**config.mk**
```make
export PLATFORM = ihp-sg13g2
export DESIGN_NAME = pixel_type_scheduler
export DESIGN_NICKNAME = d
export VERILOG_FILES = /design/src/rtl/iscore_pkg.sv /design/src/rtl/raster_counter.sv /design/src/rtl/pixel_type_scheduler.sv
export SDC_FILE = /design/constraint.sdc
export NUM_CORES = 1
export LEC_CHECK = 0
export BUFFER_PORTS_ARGS = -buffer_cell sg13g2_buf_2
export CORE_MARGIN = 20
export CORE_UTILIZATION = 53
export CTS_CLUSTER_DIAMETER = 200
export DETAILED_ROUTE_END_ITERATION = 8
export HOLD_SLACK_MARGIN = 0.03
export PLACE_DENSITY = 0.8
export SLEW_MARGIN = 15
export SYNTH_ARGS = -nofsm -noshare
export SYNTH_HDL_FRONTEND = slang
export SYNTH_SLANG_ARGS = --single-unit
```
**constraint.sdc**
```tcl
create_clock -name clk -period 1.62 [get_ports clk]
set_input_delay 0.243 -clock clk [delete_from_list [all_inputs] [get_ports clk]]
set_output_delay 0.243 -clock clk [all_outputs]
set_load 0.03 [all_outputs]
```
**src/rtl/iscore_pkg.sv**
```systemverilog
// Shared pixel/instrument encodings, scheduler state constants and the
// per-pixel attribute payload used by the raster scheduler.
package iscore_pkg;

  typedef enum logic [1:0] {
    PIX_NOTE  = 2'b00,
    PIX_STAFF = 2'b01,
    PIX_TEXT  = 2'b10,
    PIX_BG    = 2'b11
  } pix_type_e;

  typedef enum logic [1:0] {
    INSTR_VIOLIN   = 2'b00,
    INSTR_PIANO    = 2'b01,
    INSTR_ELECTRIC = 2'b10,
    INSTR_DEFAULT  = 2'b11
  } instr_e;

  localparam logic [2:0] ST_IDLE   = 3'd0;
  localparam logic [2:0] ST_QUERY  = 3'd1;
  localparam logic [2:0] ST_SAMPLE = 3'd2;
  localparam logic [2:0] ST_EMIT   = 3'd3;
  localparam logic [2:0] ST_DONE   = 3'd4;

  typedef struct packed {
    pix_type_e ptype;
    instr_e    instr;
  } pix_attr_t;

endpackage

```
**src/rtl/raster_counter.sv**
```systemverilog
// Raster x/y position counter: clear to origin, advance in raster order,
// and flag the last active pixel. Never advances past the last pixel.
module raster_counter #(
  parameter int unsigned H_ACTIVE = 640,
  parameter int unsigned V_ACTIVE = 480,
  parameter int unsigned X_W      = 10,
  parameter int unsigned Y_W      = 9
) (
  input  logic           clk,
  input  logic           rst_n,
  input  logic           i_clear,
  input  logic           i_advance,
  output logic [X_W-1:0] o_x,
  output logic [Y_W-1:0] o_y,
  output logic           o_last
);

  localparam logic [X_W-1:0] X_LAST = X_W'(H_ACTIVE - 1);
  localparam logic [Y_W-1:0] Y_LAST = Y_W'(V_ACTIVE - 1);

  logic [X_W-1:0] r_x;
  logic [Y_W-1:0] r_y;
  logic           w_last;

  assign w_last = (r_x == X_LAST) && (r_y == Y_LAST);

  always_ff @(posedge clk or negedge rst_n) begin
    if (!rst_n) begin
      r_x <= '0;
      r_y <= '0;
    end else if (i_clear) begin
      r_x <= '0;
      r_y <= '0;
    end else if (i_advance && !w_last) begin
      if (r_x == X_LAST) begin
        r_x <= '0;
        r_y <= r_y + Y_W'(1);
      end else begin
        r_x <= r_x + X_W'(1);
      end
    end
  end

  assign o_x    = r_x;
  assign o_y    = r_y;
  assign o_last = w_last;

endmodule

```
**src/rtl/pixel_type_scheduler.sv**
```systemverilog
// Raster-order scheduler: queries the note/staff/text layer generators per
// pixel, resolves layer priority and streams typed pixels over valid/ready.
module pixel_type_scheduler
  import iscore_pkg::*;
#(
  parameter int unsigned H_ACTIVE = 640,
  parameter int unsigned V_ACTIVE = 480,
  parameter int unsigned X_W      = 10,
  parameter int unsigned Y_W      = 9
) (
  input  logic           clk,
  input  logic           rst_n,
  input  logic           start,
  input  logic           abort,
  output logic [X_W-1:0] qry_x,
  output logic [Y_W-1:0] qry_y,
  output logic           qry_valid,
  input  logic           note_hit,
  input  logic [1:0]     note_instr,
  input  logic           staff_hit,
  input  logic           text_hit,
  output logic           pix_valid,
  input  logic           pix_ready,
  output logic [X_W-1:0] pix_x,
  output logic [Y_W-1:0] pix_y,
  output logic [1:0]     pixel_type,
  output logic [1:0]     instrument_type,
  output logic           busy,
  output logic           done
);

  // Highest-priority layer wins; instrument only carried for note pixels.
  function automatic pix_attr_t resolve(input logic note, input logic [1:0] instr,
                                        input logic staff, input logic text);
    pix_attr_t a;
    a.instr = INSTR_VIOLIN;
    if (note) begin
      a.ptype = PIX_NOTE;
      a.instr = instr_e'(instr);
    end else if (staff) begin
      a.ptype = PIX_STAFF;
    end else if (text) begin
      a.ptype = PIX_TEXT;
    end else begin
      a.ptype = PIX_BG;
    end
    return a;
  endfunction

  localparam pix_attr_t ATTR_RST = '{ptype: PIX_BG, instr: INSTR_VIOLIN};

  logic [2:0]     r_state, w_state_nxt;
  logic           r_qry_valid, w_qry_valid_nxt;
  logic           r_pix_valid, w_pix_valid_nxt;
  logic [X_W-1:0] r_pix_x, w_pix_x_nxt;
  logic [Y_W-1:0] r_pix_y, w_pix_y_nxt;
  pix_attr_t      r_attr, w_attr_nxt;
  logic           r_busy, w_busy_nxt;
  logic           r_done, w_done_nxt;
  logic           w_clear, w_advance, w_last;
  logic [X_W-1:0] w_x;
  logic [Y_W-1:0] w_y;

  raster_counter #(
    .H_ACTIVE (H_ACTIVE),
    .V_ACTIVE (V_ACTIVE),
    .X_W      (X_W),
    .Y_W      (Y_W)
  ) u_raster (
    .clk       (clk),
    .rst_n     (rst_n),
    .i_clear   (w_clear),
    .i_advance (w_advance),
    .o_x       (w_x),
    .o_y       (w_y),
    .o_last    (w_last)
  );

  // Next-state and next-output logic; abort overrides everything.
  always_comb begin
    w_state_nxt     = r_state;
    w_qry_valid_nxt = 1'b0;
    w_pix_valid_nxt = r_pix_valid;
    w_pix_x_nxt     = r_pix_x;
    w_pix_y_nxt     = r_pix_y;
    w_attr_nxt      = r_attr;
    w_done_nxt      = 1'b0;
    w_clear         = 1'b0;
    w_advance       = 1'b0;
    if (abort) begin
      w_state_nxt     = ST_IDLE;
      w_pix_valid_nxt = 1'b0;
    end else begin
      case (r_state)
        ST_IDLE: begin
          if (start) begin
            w_state_nxt     = ST_QUERY;
            w_qry_valid_nxt = 1'b1;
            w_clear         = 1'b1;
          end
        end
        ST_QUERY: w_state_nxt = ST_SAMPLE;
        ST_SAMPLE: begin
          w_state_nxt     = ST_EMIT;
          w_pix_valid_nxt = 1'b1;
          w_pix_x_nxt     = w_x;
          w_pix_y_nxt     = w_y;
          w_attr_nxt      = resolve(note_hit, note_instr, staff_hit, text_hit);
        end
        ST_EMIT: begin
          if (pix_ready) begin
            w_pix_valid_nxt = 1'b0;
            if (w_last) begin
              w_state_nxt = ST_DONE;
              w_done_nxt  = 1'b1;
            end else begin
              w_state_nxt     = ST_QUERY;
              w_qry_valid_nxt = 1'b1;
              w_advance       = 1'b1;
            end
          end
        end
        ST_DONE: w_state_nxt = ST_IDLE;
        default: w_state_nxt = ST_IDLE;
      endcase
    end
    w_busy_nxt = (w_state_nxt == ST_QUERY) || (w_state_nxt == ST_SAMPLE) ||
                 (w_state_nxt == ST_EMIT);
  end

  always_ff @(posedge clk or negedge rst_n) begin
    if (!rst_n) begin
      r_state     <= ST_IDLE;
      r_qry_valid <= 1'b0;
      r_pix_valid <= 1'b0;
      r_pix_x     <= '0;
      r_pix_y     <= '0;
      r_attr      <= ATTR_RST;
      r_busy      <= 1'b0;
      r_done      <= 1'b0;
    end else begin
      r_state     <= w_state_nxt;
      r_qry_valid <= w_qry_valid_nxt;
      r_pix_valid <= w_pix_valid_nxt;
      r_pix_x     <= w_pix_x_nxt;
      r_pix_y     <= w_pix_y_nxt;
      r_attr      <= w_attr_nxt;
      r_busy      <= w_busy_nxt;
      r_done      <= w_done_nxt;
    end
  end

  assign qry_x           = w_x;
  assign qry_y           = w_y;
  assign qry_valid       = r_qry_valid;
  assign pix_valid       = r_pix_valid;
  assign pix_x           = r_pix_x;
  assign pix_y           = r_pix_y;
  assign pixel_type      = r_attr.ptype;
  assign instrument_type = r_attr.instr;
  assign busy            = r_busy;
  assign done            = r_done;

endmodule

```
-- Yosys cells after proc, flatten, opt, wreduce, memory -nomap -nowiden
Cells that the tools add are included.
- $add $sub $neg: 2
- magnitude comparators: 0
- reductions and logical operators: 12
- div/mod/pow operators: 0
- muxes and demuxes: 31
- eq/ne operators: 9
- shift operators: 0
- bitwise gates (word level): 1
- $mul: 0
- operator list (operator ; number):
    10-bit two-way mux ; 3
    9-bit two-way mux ; 3
    1-bit two-way mux ; 15
    3-bit by 2-bit equality test with 1-bit output (second input constant) ; 4
    3-bit two-way mux ; 4
    3-bit case mux with 4 select lines ; 1
    10-bit by 1-bit adder with 10-bit output (second input constant) ; 1
    10-bit equality test (second input constant) ; 1
    9-bit by 1-bit adder with 9-bit output (second input constant) ; 1
    9-bit equality test (second input constant) ; 1
    3-bit by 1-bit equality test with 1-bit output (second input constant) ; 2
    2-bit two-way mux ; 3
    2-bit AND reduction ; 3
    1-bit case mux with 2 select lines ; 2
    2-bit nonzero test ; 2
    3-bit zero test ; 1
    3-bit inequality test (second input constant) ; 1
    3-bit nonzero test ; 1
    1-bit logical AND ; 2
    1-bit logical OR ; 2
    1-bit zero test ; 1
    1-bit inverter ; 1
- ROM bits: 0
- register bits after elaboration: 49
- memories kept: 0
- bits in writable memories: 0
- latch bits: 0
- word-level logic and storage cells: 66
- input port bits: 10
- output and inout bits: 46

-- Logic depth before layout (Yosys ltp)
Gate-level depths: netlist (run 1).
- depth in word-level cells: 9
- mapped depth: 7
- depth with buffers taken out: 5

-- By module
Synthesis (run 1) repeated with hierarchy kept, for this count alone.
- cells, all modules: 201
- area total of the unflattened synthesis: 4093.3 sq um
- by module, submodules not included (module ; instances ; cells each ; seq. area each (sq um) ; area an instance (sq um)):
    pixel_type_scheduler ; 1 ; 87 ; 1420.7 ; 2173.7
    raster_counter ; 1 ; 114 ; 930.8 ; 1919.6

-- Worst setup path before layout (run 1)
OpenSTA, ideal clock, no wires.
- kind: reg-to-reg
- start point: reg u_raster.r_x[1], in the netlist u_raster.o_x[1]
- end point: reg u_raster.r_y[8], in the netlist u_raster.o_y[8]
- setup time: 0.123 ns
- clock period less this slack: 1.312 ns
- data required time: 1.497 ns
- stages on the path, launching flop included: 7
- arrival: 1.189 ns
- path buffers: 1
- slack: 0.308 ns
- cell sequence: dfrbpq_1 and4_1 and4_1 buf_2 nand4_1 or3_1 a21oi_1
- word-level cells in the longest chain between the ends: 9
- elaborated cells on any way between the ends: 11
- classes of those cells: eq/ne (1); mux (4); reduce/logical (6)
- RTL lines (what ; RTL line ; source):
    from (decl) ; raster_counter.sv:21 ; logic [X_W-1:0] r_x;
    from (signal assigned) ; raster_counter.sv:39 ; r_x <= r_x + X_W'(1);
    10-bit equality test * ; raster_counter.sv:25, raster_counter.sv:35 ;
    1-bit logical AND ; raster_counter.sv:25 ; assign w_last = (r_x == X_LAST) && (r_y == Y_LAST);
    1-bit two-way mux ; pixel_type_scheduler.sv:113 ; if (w_last) begin
    1-bit two-way mux ; pixel_type_scheduler.sv:111 ; if (pix_ready) begin
    1-bit two-way mux ; pixel_type_scheduler.sv:94 ; case (r_state)
    1-bit two-way mux ; pixel_type_scheduler.sv:90 ; if (abort) begin
    1-bit logical AND ; raster_counter.sv:34 ; end else if (i_advance && !w_last) begin
    2-bit nonzero test (no line) ; - ;
    2-bit AND reduction (no line) * ; - ;
    to (signal assigned) ; raster_counter.sv:37 ; r_y <= r_y + Y_W'(1);
    to (decl) ; raster_counter.sv:22 ; logic [Y_W-1:0] r_y;
Every way passes the cells marked *; elsewhere a longest branch is shown, timed or not.
A chain may end at the register's enable or synchronous reset.

-- Worst setup path in the final report (run 1)
- start point: reg u_raster.r_y[2], in the netlist u_raster.o_y[2]
- end point: reg u_raster.r_x[1], in the netlist u_raster.o_x[1]
- word-level cells in the longest chain between the ends: 8
- elaborated cells on any way between the ends: 9
- classes of those cells: eq/ne (1); mux (4); reduce/logical (4)
- RTL lines (what ; RTL line):
    9-bit equality test * ; raster_counter.sv:25
    1-bit logical AND * ; raster_counter.sv:25
    1-bit two-way mux ; pixel_type_scheduler.sv:113
    1-bit two-way mux ; pixel_type_scheduler.sv:111
    1-bit two-way mux ; pixel_type_scheduler.sv:94
    1-bit two-way mux ; pixel_type_scheduler.sv:90
    1-bit logical AND * ; raster_counter.sv:34
    2-bit nonzero test (no line) * ; -
Marked as above.

==> metrics, run 1 <==
type of the worst min-delay path in2reg; Ant. Diodes 0; critical path class reg2reg; worst-path fanout max 7; overall global routing resource usage 6.311%; r2r setup slk 150 ps; initial antenna violation count 0; period utilization 90.84%; largest family of logic cells by synthesized area simple AND/OR/NAND/NOR gates; Hold Fails Final Rpt 0; CP Launch Type flip-flop; status finished, final reports clean; Post-CTS Hold Buffers 0; Resized cells post-CTS 0; grt total ovfl 0; Pre-antenna DRT Iters 4; final slew viol count 0; die area 16130 sq um; Worst Hold Depth 2; worst flop-to-flop path endpoint u_raster.o_x[1]$_DFFE_PN0P_; WL Metal2 3921 um; number of fillers in the final layout 356; Final Cell Area 4679 sq um; DRC 0; # IOs 56; height of the die 127 um; Iter 0 DRT Violations 74; Critical Path Slowest Stage Cell nand4_1; CTS buffer count 9; buffer depth of the longest clock path 2; vias in the first global route 1678; core box area 7185 sq um; Simple-Gate Fraction of Synth Area 20.99%; HP Start abort; drt wl/cell 25.57 um; crit path cell chain nand4_1 -> nor2_1 -> and4_1 -> buf_1 -> o21ai_1 -> a21oi_1; hold-critical path endpoint pix_valid$_DFFE_PN0P_; worst skew pair latency 220 ps; post-synthesis compound-gate area fraction 6.285%; Post-Synthesis Cell Area 4012 sq um; Port-buffer cells 55; TritonCTS clock tree built; max incr delay on CP 310 ps; IR drop worst, VDD 0.003157 V; Worst Path Required 1720 ps; Taps Inserted 0; placed cell area 4549 sq um; post-layout minimum cycle time 1472 ps; Metal4 WL post-DR 242 um; htree depth 3; largest net degree at the start of global routing 9; Worst Clk Skew 3.248 ps; busiest grt layer Metal2; max-fanout violation count 0; fraction of layout cells with a size suffix above 1 23.67%; via count 1742; number of synthesized register bits 48; GR Layer Usage Metal4 0%; cells on worst reg2reg path 6; post-synth cell types 28; initial core utilization 55.83%; Worst Tran Pin Value 298.4 ps; syn_area_per_cell 19.01 sq um; Metal3 WL 3069 um; Syn Inst Count 211; synthesis-to-layout area growth 16.64%; CTS sink cnt 48; Post-CTS Setup Inserts 0; crit path DAT 1570 ps; clk slew on worst S/H paths 40 ps; max-cap viol count 0; Pleak 182.2 nW; Pwr per Cell Area 502.2 nW/um^2; gp weighted congestion 0.4796; Seq. cell area 2351 sq um; area of the multi-input gates 1499 sq um; CTS Root Cell buf_4; global-route wire length before repair 11040 um; row count 22; f_max 0.6795 GHz; XOR/XNOR Fraction of Synth Area 3.257%; vias per inst 6.155; Post-Syn Nets 221; GRT Metal3 Usage 9.184%; Seq/Total Area, Yosys 58.62%; Die Span X 127 um; Setup violations, final 0; Metal2 Use GR 17.09%; multiplexer share of the synthesized area 6.830%; DP HPWL 5587 um; CP endpoint kind flip-flop; Rel. slew slack 88.10%; Final ANT Viol Nets 0; Crit Reg-Reg Startpoint u_raster.o_y[2]$_DFFE_PN0P_; RSZ-0062 raised after global routing no; synth warn 1; Fin Setup TNS 0 ps; layout net count 295; WL final 7235 um
-- layout make-up --
cell class                      instances  share of cell area (%)
Sequential cell                        48                   50.25
Multi-Input combinational cell        141                   32.03
Timing Repair Buffer                   75                   13.77
Clock buffer                            9                   2.792
Inverter                               10                   1.163
-- metal layers --
| layer | vias up | part of all wire, % |
|---|---|---|
| Metal1 | 917 | - |
| Metal2 | 769 | 54 |
| Metal3 | 54 | 42 |
| Metal4 | 2 | 3.3 |
| Metal5 | - | 0.028 |
-- worst max path at each step --
stage,slack (ps),end,cells after the start,from
floorplan,310,u_raster.o_y[8]$_DFFE_PN0P_,6,u_raster.o_x[1]$_DFFE_PN0P_
global placement,270,u_raster.o_x[2]$_DFFE_PN0P_,6,u_raster.o_y[2]$_DFFE_PN0P_
detailed placement,160,u_raster.o_x[1]$_DFFE_PN0P_,6,u_raster.o_y[2]$_DFFE_PN0P_
CTS,160,u_raster.o_x[1]$_DFFE_PN0P_,6,u_raster.o_y[2]$_DFFE_PN0P_
global route,30,u_raster.o_x[1]$_DFFE_PN0P_,6,u_raster.o_y[0]$_DFFE_PN0P_
finish,150,u_raster.o_x[1]$_DFFE_PN0P_,6,u_raster.o_y[2]$_DFFE_PN0P_
-- synth_stat cells (all sizes together) --
cell type / count / share of area, %
and4: 3 / 1.1
nor2: 17 / 3.1
nand2: 20 / 3.6
and2: 5 / 1.1
buf: 12 / 2.7
nand4: 7 / 1.9
or3: 6 / 1.9
mux2: 15 / 6.8
and3: 3 / 0.95
nor4: 8 / 2.4
a21oi: 9 / 2.0
a21o: 1 / 0.32
nand3: 10 / 2.3
xnor2: 7 / 2.5
inv: 10 / 1.4
o21ai: 15 / 3.4
nand3b: 1 / 0.32
nor2b: 3 / 0.68
nand2b: 3 / 0.68
or2: 1 / 0.27
nor3: 3 / 0.68
dfrbpq: 48 / 59
xor2: 2 / 0.72
a22oi: 2 / 0.54
-- sequential cells by signal, indices dropped and copies added, names as in the netlist --
name and flops:
u_raster.o_x 10, r_state 2, busy 1, pix_y 9, u_raster.o_y 9, done 1
pix_x 10, qry_valid 1, pixel_type 2, pix_valid 1, instrument_type 2
-- stage by stage --
stage	hold slack, ps	instances	power (mW)	util, %	setup WS, ps
after floorplan	298.9	211	1.844	-	308.2
after global placement	274.1	274	1.929	63.31	271.8
after detailed placement	275.8	274	1.932	63.31	164.2
after CTS	143.9	283	2.372	65.13	158.8
after global routing	138.1	283	2.425	65.13	28.57
final	155.8	283	2.350	65.13	148.4
-- layout by cell type, fill, tap and decap left out --
cell type | netlist | routed
buf_2 | 3 | 55
dfrbpq_1 | 48 | 48
nand2_1 | 20 | 20
buf_1 | 7 | 20
nor2_1 | 17 | 17
o21ai_1 | 15 | 15
mux2_1 | 14 | 14
inv_1 | 10 | 10
nand3_1 | 10 | 10
a21oi_1 | 9 | 9
buf_4 | 2 | 9
nor4_1 | 7 | 7
nand4_1 | 7 | 7
xnor2_1 | 7 | 7
or3_1 | 6 | 6
and2_1 | 5 | 5
and3_1 | 3 | 3
and4_1 | 3 | 3
nand2b_1 | 3 | 3
nor2b_1 | 3 | 3
nor3_1 | 3 | 3
xor2_1 | 2 | 2
a22oi_1 | 2 | 2
nand3b_1 | 1 | 1
mux2_2 | 1 | 1
nor4_2 | 1 | 1
or2_2 | 1 | 1
a21o_1 | 1 | 1
-- logic make-up after synthesis --
kind of cell,count (synthesis)
flip-flops,48
XOR/XNOR,9
buffers and inverters,22
AO/OA/AOI/OAI,27
multiplexers,15
AND/OR/NAND/NOR,90
-- report_power, final --
part	switching, mW	internal (mW)
clock	0.240	0.204
sequential	0.0201	1.68
combinational	0.132	0.0720
-- critical path, delay by kind of cell (launching register included) --
kind,cells,cell delay [ps]
and+or+nand+nor,3,740
AOI/OAI and AO/OA,2,180
DFF,1,250
buffers and inverters,1,180
Note: power is estimated with default switching activity, not from simulation.
==> run 2, diff against run 1 <==
- GPL_TIMING_DRIVEN: not set -> 0
- clock period: 1.62 -> 1.6 ns (I/O delays scaled with it)
==> metrics, run 2 (same netlist as run 1, synthesis figures left out) <==
status finished, final reports clean (unchanged); grt total ovfl 0 (unchanged); worst skew pair latency 230 ps (was 220 ps); commonest non-fill, non-tap cell in the layout buf_2 (unchanged); Pwr per Cell Area 496.8 nW/um^2 (was 502.2 nW/um^2); type of the worst min-delay path in2reg (unchanged); DP HPWL 5994 um (was 5587 um); vias per inst 5.959 (was 6.155); Worst path depth 7 (was 6); Hold Fails Final Rpt 0 (unchanged); crit path cell chain and4_1 -> and4_1 -> buf_2 -> buf_1 -> nand4_1 -> or3_1 -> a21oi_1 (was nand4_1 -> nor2_1 -> and4_1 -> buf_1 -> o21ai_1 -> a21oi_1); period utilization 94.59% (was 90.84%); Final Cell Area 4801 sq um (was 4679 sq um); critical path class reg2reg (unchanged); Ant. Diodes 0 (unchanged); Final ANT Viol Nets 0 (unchanged); f_max 0.6608 GHz (was 0.6795 GHz); CTS buffer count 9 (unchanged); vias in the first global route 1776 (was 1678); final slew viol count 0 (unchanged); clk slew on worst S/H paths 40 ps (about the same); Metal4 WL post-DR 170 um (was 242 um); Critical Path Slowest Stage Cell dfrbpq_1 (was nand4_1); initial antenna violation count 0 (unchanged); Worst Clk Skew 3.493 ps (was 3.248 ps); global-route wire length before repair 11740 um (was 11040 um); Metal3 WL 3174 um (was 3069 um); gp weighted congestion 0.4799 (was 0.4796); cells on worst reg2reg path 7 (was 6); initial core utilization 55.83% (unchanged); # IOs 56 (unchanged); CP Launch Type flip-flop (unchanged); Port-buffer cells 55 (unchanged); TritonCTS clock tree built (unchanged); Pleak 176.6 nW (was 182.2 nW); Worst Path Required 1700 ps (was 1720 ps); Min Hold Slack 146.4 ps (was 155.8 ps); IR drop worst, VDD 0.003383 V (was 0.003157 V); crit path DAT 1610 ps (was 1570 ps); fraction of layout cells with a size suffix above 1 25.42% (was 23.67%); htree depth 3 (unchanged); core box area 7185 sq um (unchanged); height of the die 127 um (unchanged); most frequent cells in the layout 60 x buf_2, 48 x dfrbpq_1, 25 x buf_1 (was 55 x buf_2, 48 x dfrbpq_1, 20 x nand2_1, 20 x buf_1, 17 x nor2_1); placed cell area 4627 sq um (was 4549 sq um); Pre-antenna DRT Iters 4 (unchanged); synthesis-to-layout area growth 19.67% (was 16.64%); RSZ-0062 raised after global routing no (unchanged); worst-path fanout max 8 (was 7); Worst Hold Depth 2 (unchanged); row count 22 (unchanged); largest net degree at the start of global routing 9 (unchanged); die area 16130 sq um (unchanged); max incr delay on CP 250 ps (was 310 ps); Fin Setup TNS 0 ps (unchanged); CTS sink cnt 48 (unchanged); Taps Inserted 0 (unchanged); Die Span X 127 um (unchanged); Buf+Inv Stages, Crit Path 2 (was 1); Setup violations, final 0 (unchanged); buffer depth of the longest clock path 2 (unchanged); WL Metal2 4274 um (was 3921 um); Crit path max-delay family simple AND/OR/NAND/NOR gates (unchanged); CP endpoint kind flip-flop (unchanged); via count 1758 (was 1742); max-cap viol count 0 (unchanged); WL final 7619 um (was 7235 um); layout net count 307 (was 295); Rel. slew slack 89.42% (was 88.10%); Iter 0 DRT Violations 106 (was 74); CTS Root Cell buf_4 (unchanged); Most Frequent Cell on Critical Path and4_1; Worst Tran Pin Value 265.3 ps (was 298.4 ps); drt wl/cell 25.83 um (was 25.57 um); max-fanout violation count 0 (unchanged); overall global routing resource usage 6.650% (was 6.311%); DRC 0 (unchanged); Post-CTS Hold Buffers 0 (unchanged); post-layout minimum cycle time 1513 ps (was 1472 ps)
## run 2: changes by cell type in the layout (fill, tap and decap cells not counted), sizes merged
cell  before  now
buf       84   96
## run 2: layout make-up
class                           count  area [sq um]
Inverter                           10         54.43
Buffer                             12         107.1
Timing Repair Buffer               75         647.7
Multi-Input combinational cell    141          1510
Sequential cell                    48          2351
Fill cell                         345          2384
Clock buffer                        9         130.6
## run 2: final timing paths
check | from | end | slack, ps
worst min register to register | instrument_type[0]$_DFFE_PN0P_ | instrument_type[0]$_DFFE_PN0P_ | 280
worst min-delay path | abort | pix_valid$_DFFE_PN0P_ | 150
worst max-delay path | u_raster.o_x[1]$_DFFE_PN0P_ | u_raster.o_y[8]$_DFFE_PN0P_ | 90
max in group asynchronous | rst_n | pix_y[1]$_DFFE_PN0P_ | 590
min in group asynchronous | rst_n | u_raster.o_y[6]$_DFFE_PN0P_ | 460
worst max register to register | u_raster.o_x[1]$_DFFE_PN0P_ | u_raster.o_y[8]$_DFFE_PN0P_ | 90
## run 2: timing repair
action | CTS | global route
setup endpoints to repair | 0 | 6
gates resized for setup | 0 | 2
endpoints found under the hold margin | 0 | 0
setup buffers | 0 | 4
## run 2: power by group
| part | switching (mW) | internal (mW) |
|---|---|---|
| Sequential | 0.0194 | 1.70 |
| Combinational | 0.139 | 0.0777 |
| Clock | 0.239 | 0.207 |
| Total | 0.397 | 1.99 |
## run 2: worst register-to-register path, delay by kind of cell, from the launching register on
kind,cells,stage delay [ps]
buf+inv,2,240
flops,1,250
simple gates,4,820
compound gates,1,80
## run 2: per-stage QoR
stage / std cells / total power, mW / util [%] / setup slack (ps)
after floorplan: 211 / 1.867 / - / 288.2
after global placement: 266 / 1.952 / 62.78 / 200.4
after detailed placement: 282 / 1.966 / 64.39 / 40.11
after CTS: 291 / 2.404 / 66.21 / 77.94
after global routing: 295 / 2.462 / 66.82 / 10.93
final: 295 / 2.385 / 66.82 / 86.60
## run 2: layer usage
metal,share of wire (%),global-route usage (%),vias up
Metal5,0,0,-
Metal2,56,17.92,786
Metal1,-,-,937
Metal4,2.2,0,0
Metal3,42,9.741,35
==> run 3, diff against run 2 <==
- ABC_AREA: not set -> 1
- CORE_ASPECT_RATIO: not set -> 1.2
==> metrics, run 3 <==
Tot Pwr 2.981 mW (was 2.385 mW); row count 24 (was 22); synth warn 1 (unchanged); Util after Layout 67.25% (was 66.82%); Iter 0 DRT Violations 103 (was 106); Taps Inserted 0 (unchanged); Pwr per Cell Area 616.9 nW/um^2 (was 496.8 nW/um^2); htree depth 3 (unchanged); post-synth cell types 22 (was 28); most frequent cells in the layout 60 x buf_2, 48 x dfrbpq_1, 32 x nor2_1 (was 60 x buf_2, 48 x dfrbpq_1, 25 x buf_1); vias in the first global route 1880 (was 1776); clk slew on worst S/H paths 50 ps (was 40 ps); Final ANT Viol Nets 0 (unchanged); initial core utilization 55.91% (was 55.83%); # IOs 56 (unchanged); Fin Setup TNS 0 ps (unchanged); WL final 8169 um (was 7619 um); Ant. Diodes 0 (unchanged); CP Launch Type flip-flop (unchanged); largest family of logic cells by synthesized area simple AND/OR/NAND/NOR gates (unchanged); list of most frequent post-synthesis cells 48 x dfrbpq_1, 33 x nor2_1, 31 x nand2_1 (was 48 x dfrbpq_1, 20 x nand2_1, 17 x nor2_1); final slew viol count 0 (unchanged); CTS sink cnt 48 (unchanged); TritonCTS clock tree built (unchanged); CP endpoint kind flip-flop (unchanged); Rel. slew slack 90.76% (was 89.42%); max-cap viol count 0 (unchanged); Setup violations, final 0 (unchanged); syn_area_per_cell 16.74 sq um (was 19.01 sq um); buffer depth of the longest clock path 2 (unchanged); worst skew pair latency 230 ps (about the same); DP HPWL 6381 um (was 5994 um); period utilization 90.49% (was 94.59%); Hold Fails Final Rpt 0 (unchanged); Worst Hold Depth 3 (was 2); vias per inst 5.844 (was 5.959); post-synth top area cell dfrbpq_1 (unchanged); status finished, final reports clean (unchanged); height of the die 135.4 um (was 127 um); layout net count 338 (was 307); Seq. cell area 2351 sq um (unchanged); Port-buffer cells 55 (unchanged); Seq/Total Area, Yosys 58.54% (was 58.62%); CTS Root Cell buf_4 (unchanged); post-layout minimum cycle time 1448 ps (was 1513 ps); grt total ovfl 0 (unchanged); cells on worst reg2reg path 11 (was 7); largest cells by area after synthesis dfrbpq_1 59%, nor2_1 6.0%, nand2_1 5.6%, nand3_1 5.0%, mux2_1 4.1% (was dfrbpq_1 59%, mux2_1 6.3%, nand2_1 3.6%, o21ai_1 3.4%, nor2_1 3.1%); worst-path fanout max 8 (unchanged); number of fillers in the final layout 354 (was 345); DRC 0 (unchanged); Worst Path Required 1710 ps (was 1700 ps); Pre-antenna DRT Iters 4 (unchanged); IR drop worst, VDD 0.003669 V (was 0.003383 V); post-synthesis compound-gate area fraction 7.091% (was 6.285%); core box area 7185 sq um (unchanged); initial antenna violation count 0 (unchanged); drt wl/cell 25.06 um (was 25.83 um); largest net degree at the start of global routing 9 (unchanged); synthesis-to-layout area growth 20.28% (was 19.67%); Post-Syn Nets 250 (was 221); Worst Tran Pin Value 231.7 ps (was 265.3 ps); die area 16170 sq um (was 16130 sq um); fraction of layout cells with a size suffix above 1 25.15% (was 25.42%); Post-CTS Hold Buffers 0 (unchanged); share of the synthesized area in the top cell type 58.54% (was 58.62%); overall global routing resource usage 7.156% (was 6.650%); Post-Synthesis Cell Area 4017 sq um (was 4012 sq um); multiplexer share of the synthesized area 4.065% (was 6.830%); global-route wire length before repair 12410 um (was 11740 um); Simple-Gate Fraction of Synth Area 23.85% (was 20.99%); Post-synth top flop dfrbpq_1 (unchanged); Syn Inst Count 240 (was 211); count leader, synth dfrbpq_1 (unchanged); max-fanout violation count 0 (unchanged); f_max 0.6907 GHz (was 0.6608 GHz); area of the multi-input gates 1475 sq um (was 1510 sq um); Worst Clk Skew 6.145 ps (was 3.493 ps); via count 1905 (was 1758); XOR/XNOR Fraction of Synth Area 1.445% (was 3.257%); gp weighted congestion 0.4995 (was 0.4799); Pleak 172.6 nW (was 176.6 nW); commonest non-fill, non-tap cell in the layout buf_2 (unchanged); critical path class reg2reg (unchanged); number of synthesized register bits 48 (unchanged); Die Span X 119.5 um (was 127 um); crit path DAT 1560 ps (was 1610 ps); type of the worst min-delay path in2reg (unchanged); CTS buffer count 9 (unchanged)
[run 3: routing by layer]
metal | vias up | GRT usage (%) | wire length [um]
Metal1 | 1001 | - | -
Metal5 | - | 0 | 0
Metal2 | 853 | 20.62 | 4599
Metal4 | 0 | 0 | 341
Metal3 | 51 | 9.549 | 3228
[run 3: final cells by class]
cell class	count	share of cell area [%]
repair buffers	77	13.93
plain buffers	7	1.239
clock buffers	9	2.704
flip-flops and latches	48	48.67
inverters	25	2.929
multi-input cells	160	30.53
[run 3: kinds of logic after synthesis]
kind of cell           after synthesis
AND/OR/NAND/NOR                    116
flip-flops                          48
buffers and inverters               32
AO/OA/AOI/OAI                       31
multiplexers                         9
XOR/XNOR                             4
[run 3: critical path: stages (launching register included)]
cell and delay, ps:
dfrbpq_1 230, nand2_1 100, nor2_2 100, nand3_1 180, nor2_2 100, nand3_1 130
nand3_1 60, buf_2 80, buf_2 120, nand2_2 120, nand2_1 60, nand2_1 60
[run 3: stage by stage]
stage | worst slack (ps) | cell area, sq um | hold slack [ps] | instances
floorplan | 285.1 | 4017 | 281.4 | 240
finish | 152.2 | 4832 | 180.6 | 326
CTS | 38.55 | 4779 | 170.5 | 322
global placement | 125.0 | 4516 | 290.8 | 295
detailed placement | -176.8 | 4639 | 292.2 | 312
global route | -27.61 | 4832 | 157.9 | 326
[run 3: path summary, 6_finish.rpt]
| check | startpoint | endpoint | slack, ps |
|---|---|---|---|
| max | u_raster.o_y[1]$_DFFE_PN0P_ | u_raster.o_y[1]$_DFFE_PN0P_ | 150 |
| min | note_instr[1] | instrument_type[1]$_DFFE_PN0P_ | 180 |
| max reg2reg | u_raster.o_y[1]$_DFFE_PN0P_ | u_raster.o_y[1]$_DFFE_PN0P_ | 150 |
| min reg2reg | instrument_type[0]$_DFFE_PN0P_ | instrument_type[0]$_DFFE_PN0P_ | 300 |
| max in group asynchronous | rst_n | pix_y[3]$_DFFE_PN0P_ | 870 |
| min in group asynchronous | rst_n | u_raster.o_y[3]$_DFFE_PN0P_ | 430 |
[run 3: repair_timing]
item	in CTS	in global routing
hold endpoints to repair	0	0
setup buffers	1	4
endpoints found under the setup margin	10	27
pin swaps	0	1
gates resized for setup	1	5
gates cloned	0	0
[run 3: where the power goes]
group	total [mW]	internal (mW)	switching, mW
registers	1.96	1.89	0.0624
clock network	0.445	0.207	0.239
logic	0.580	0.199	0.381
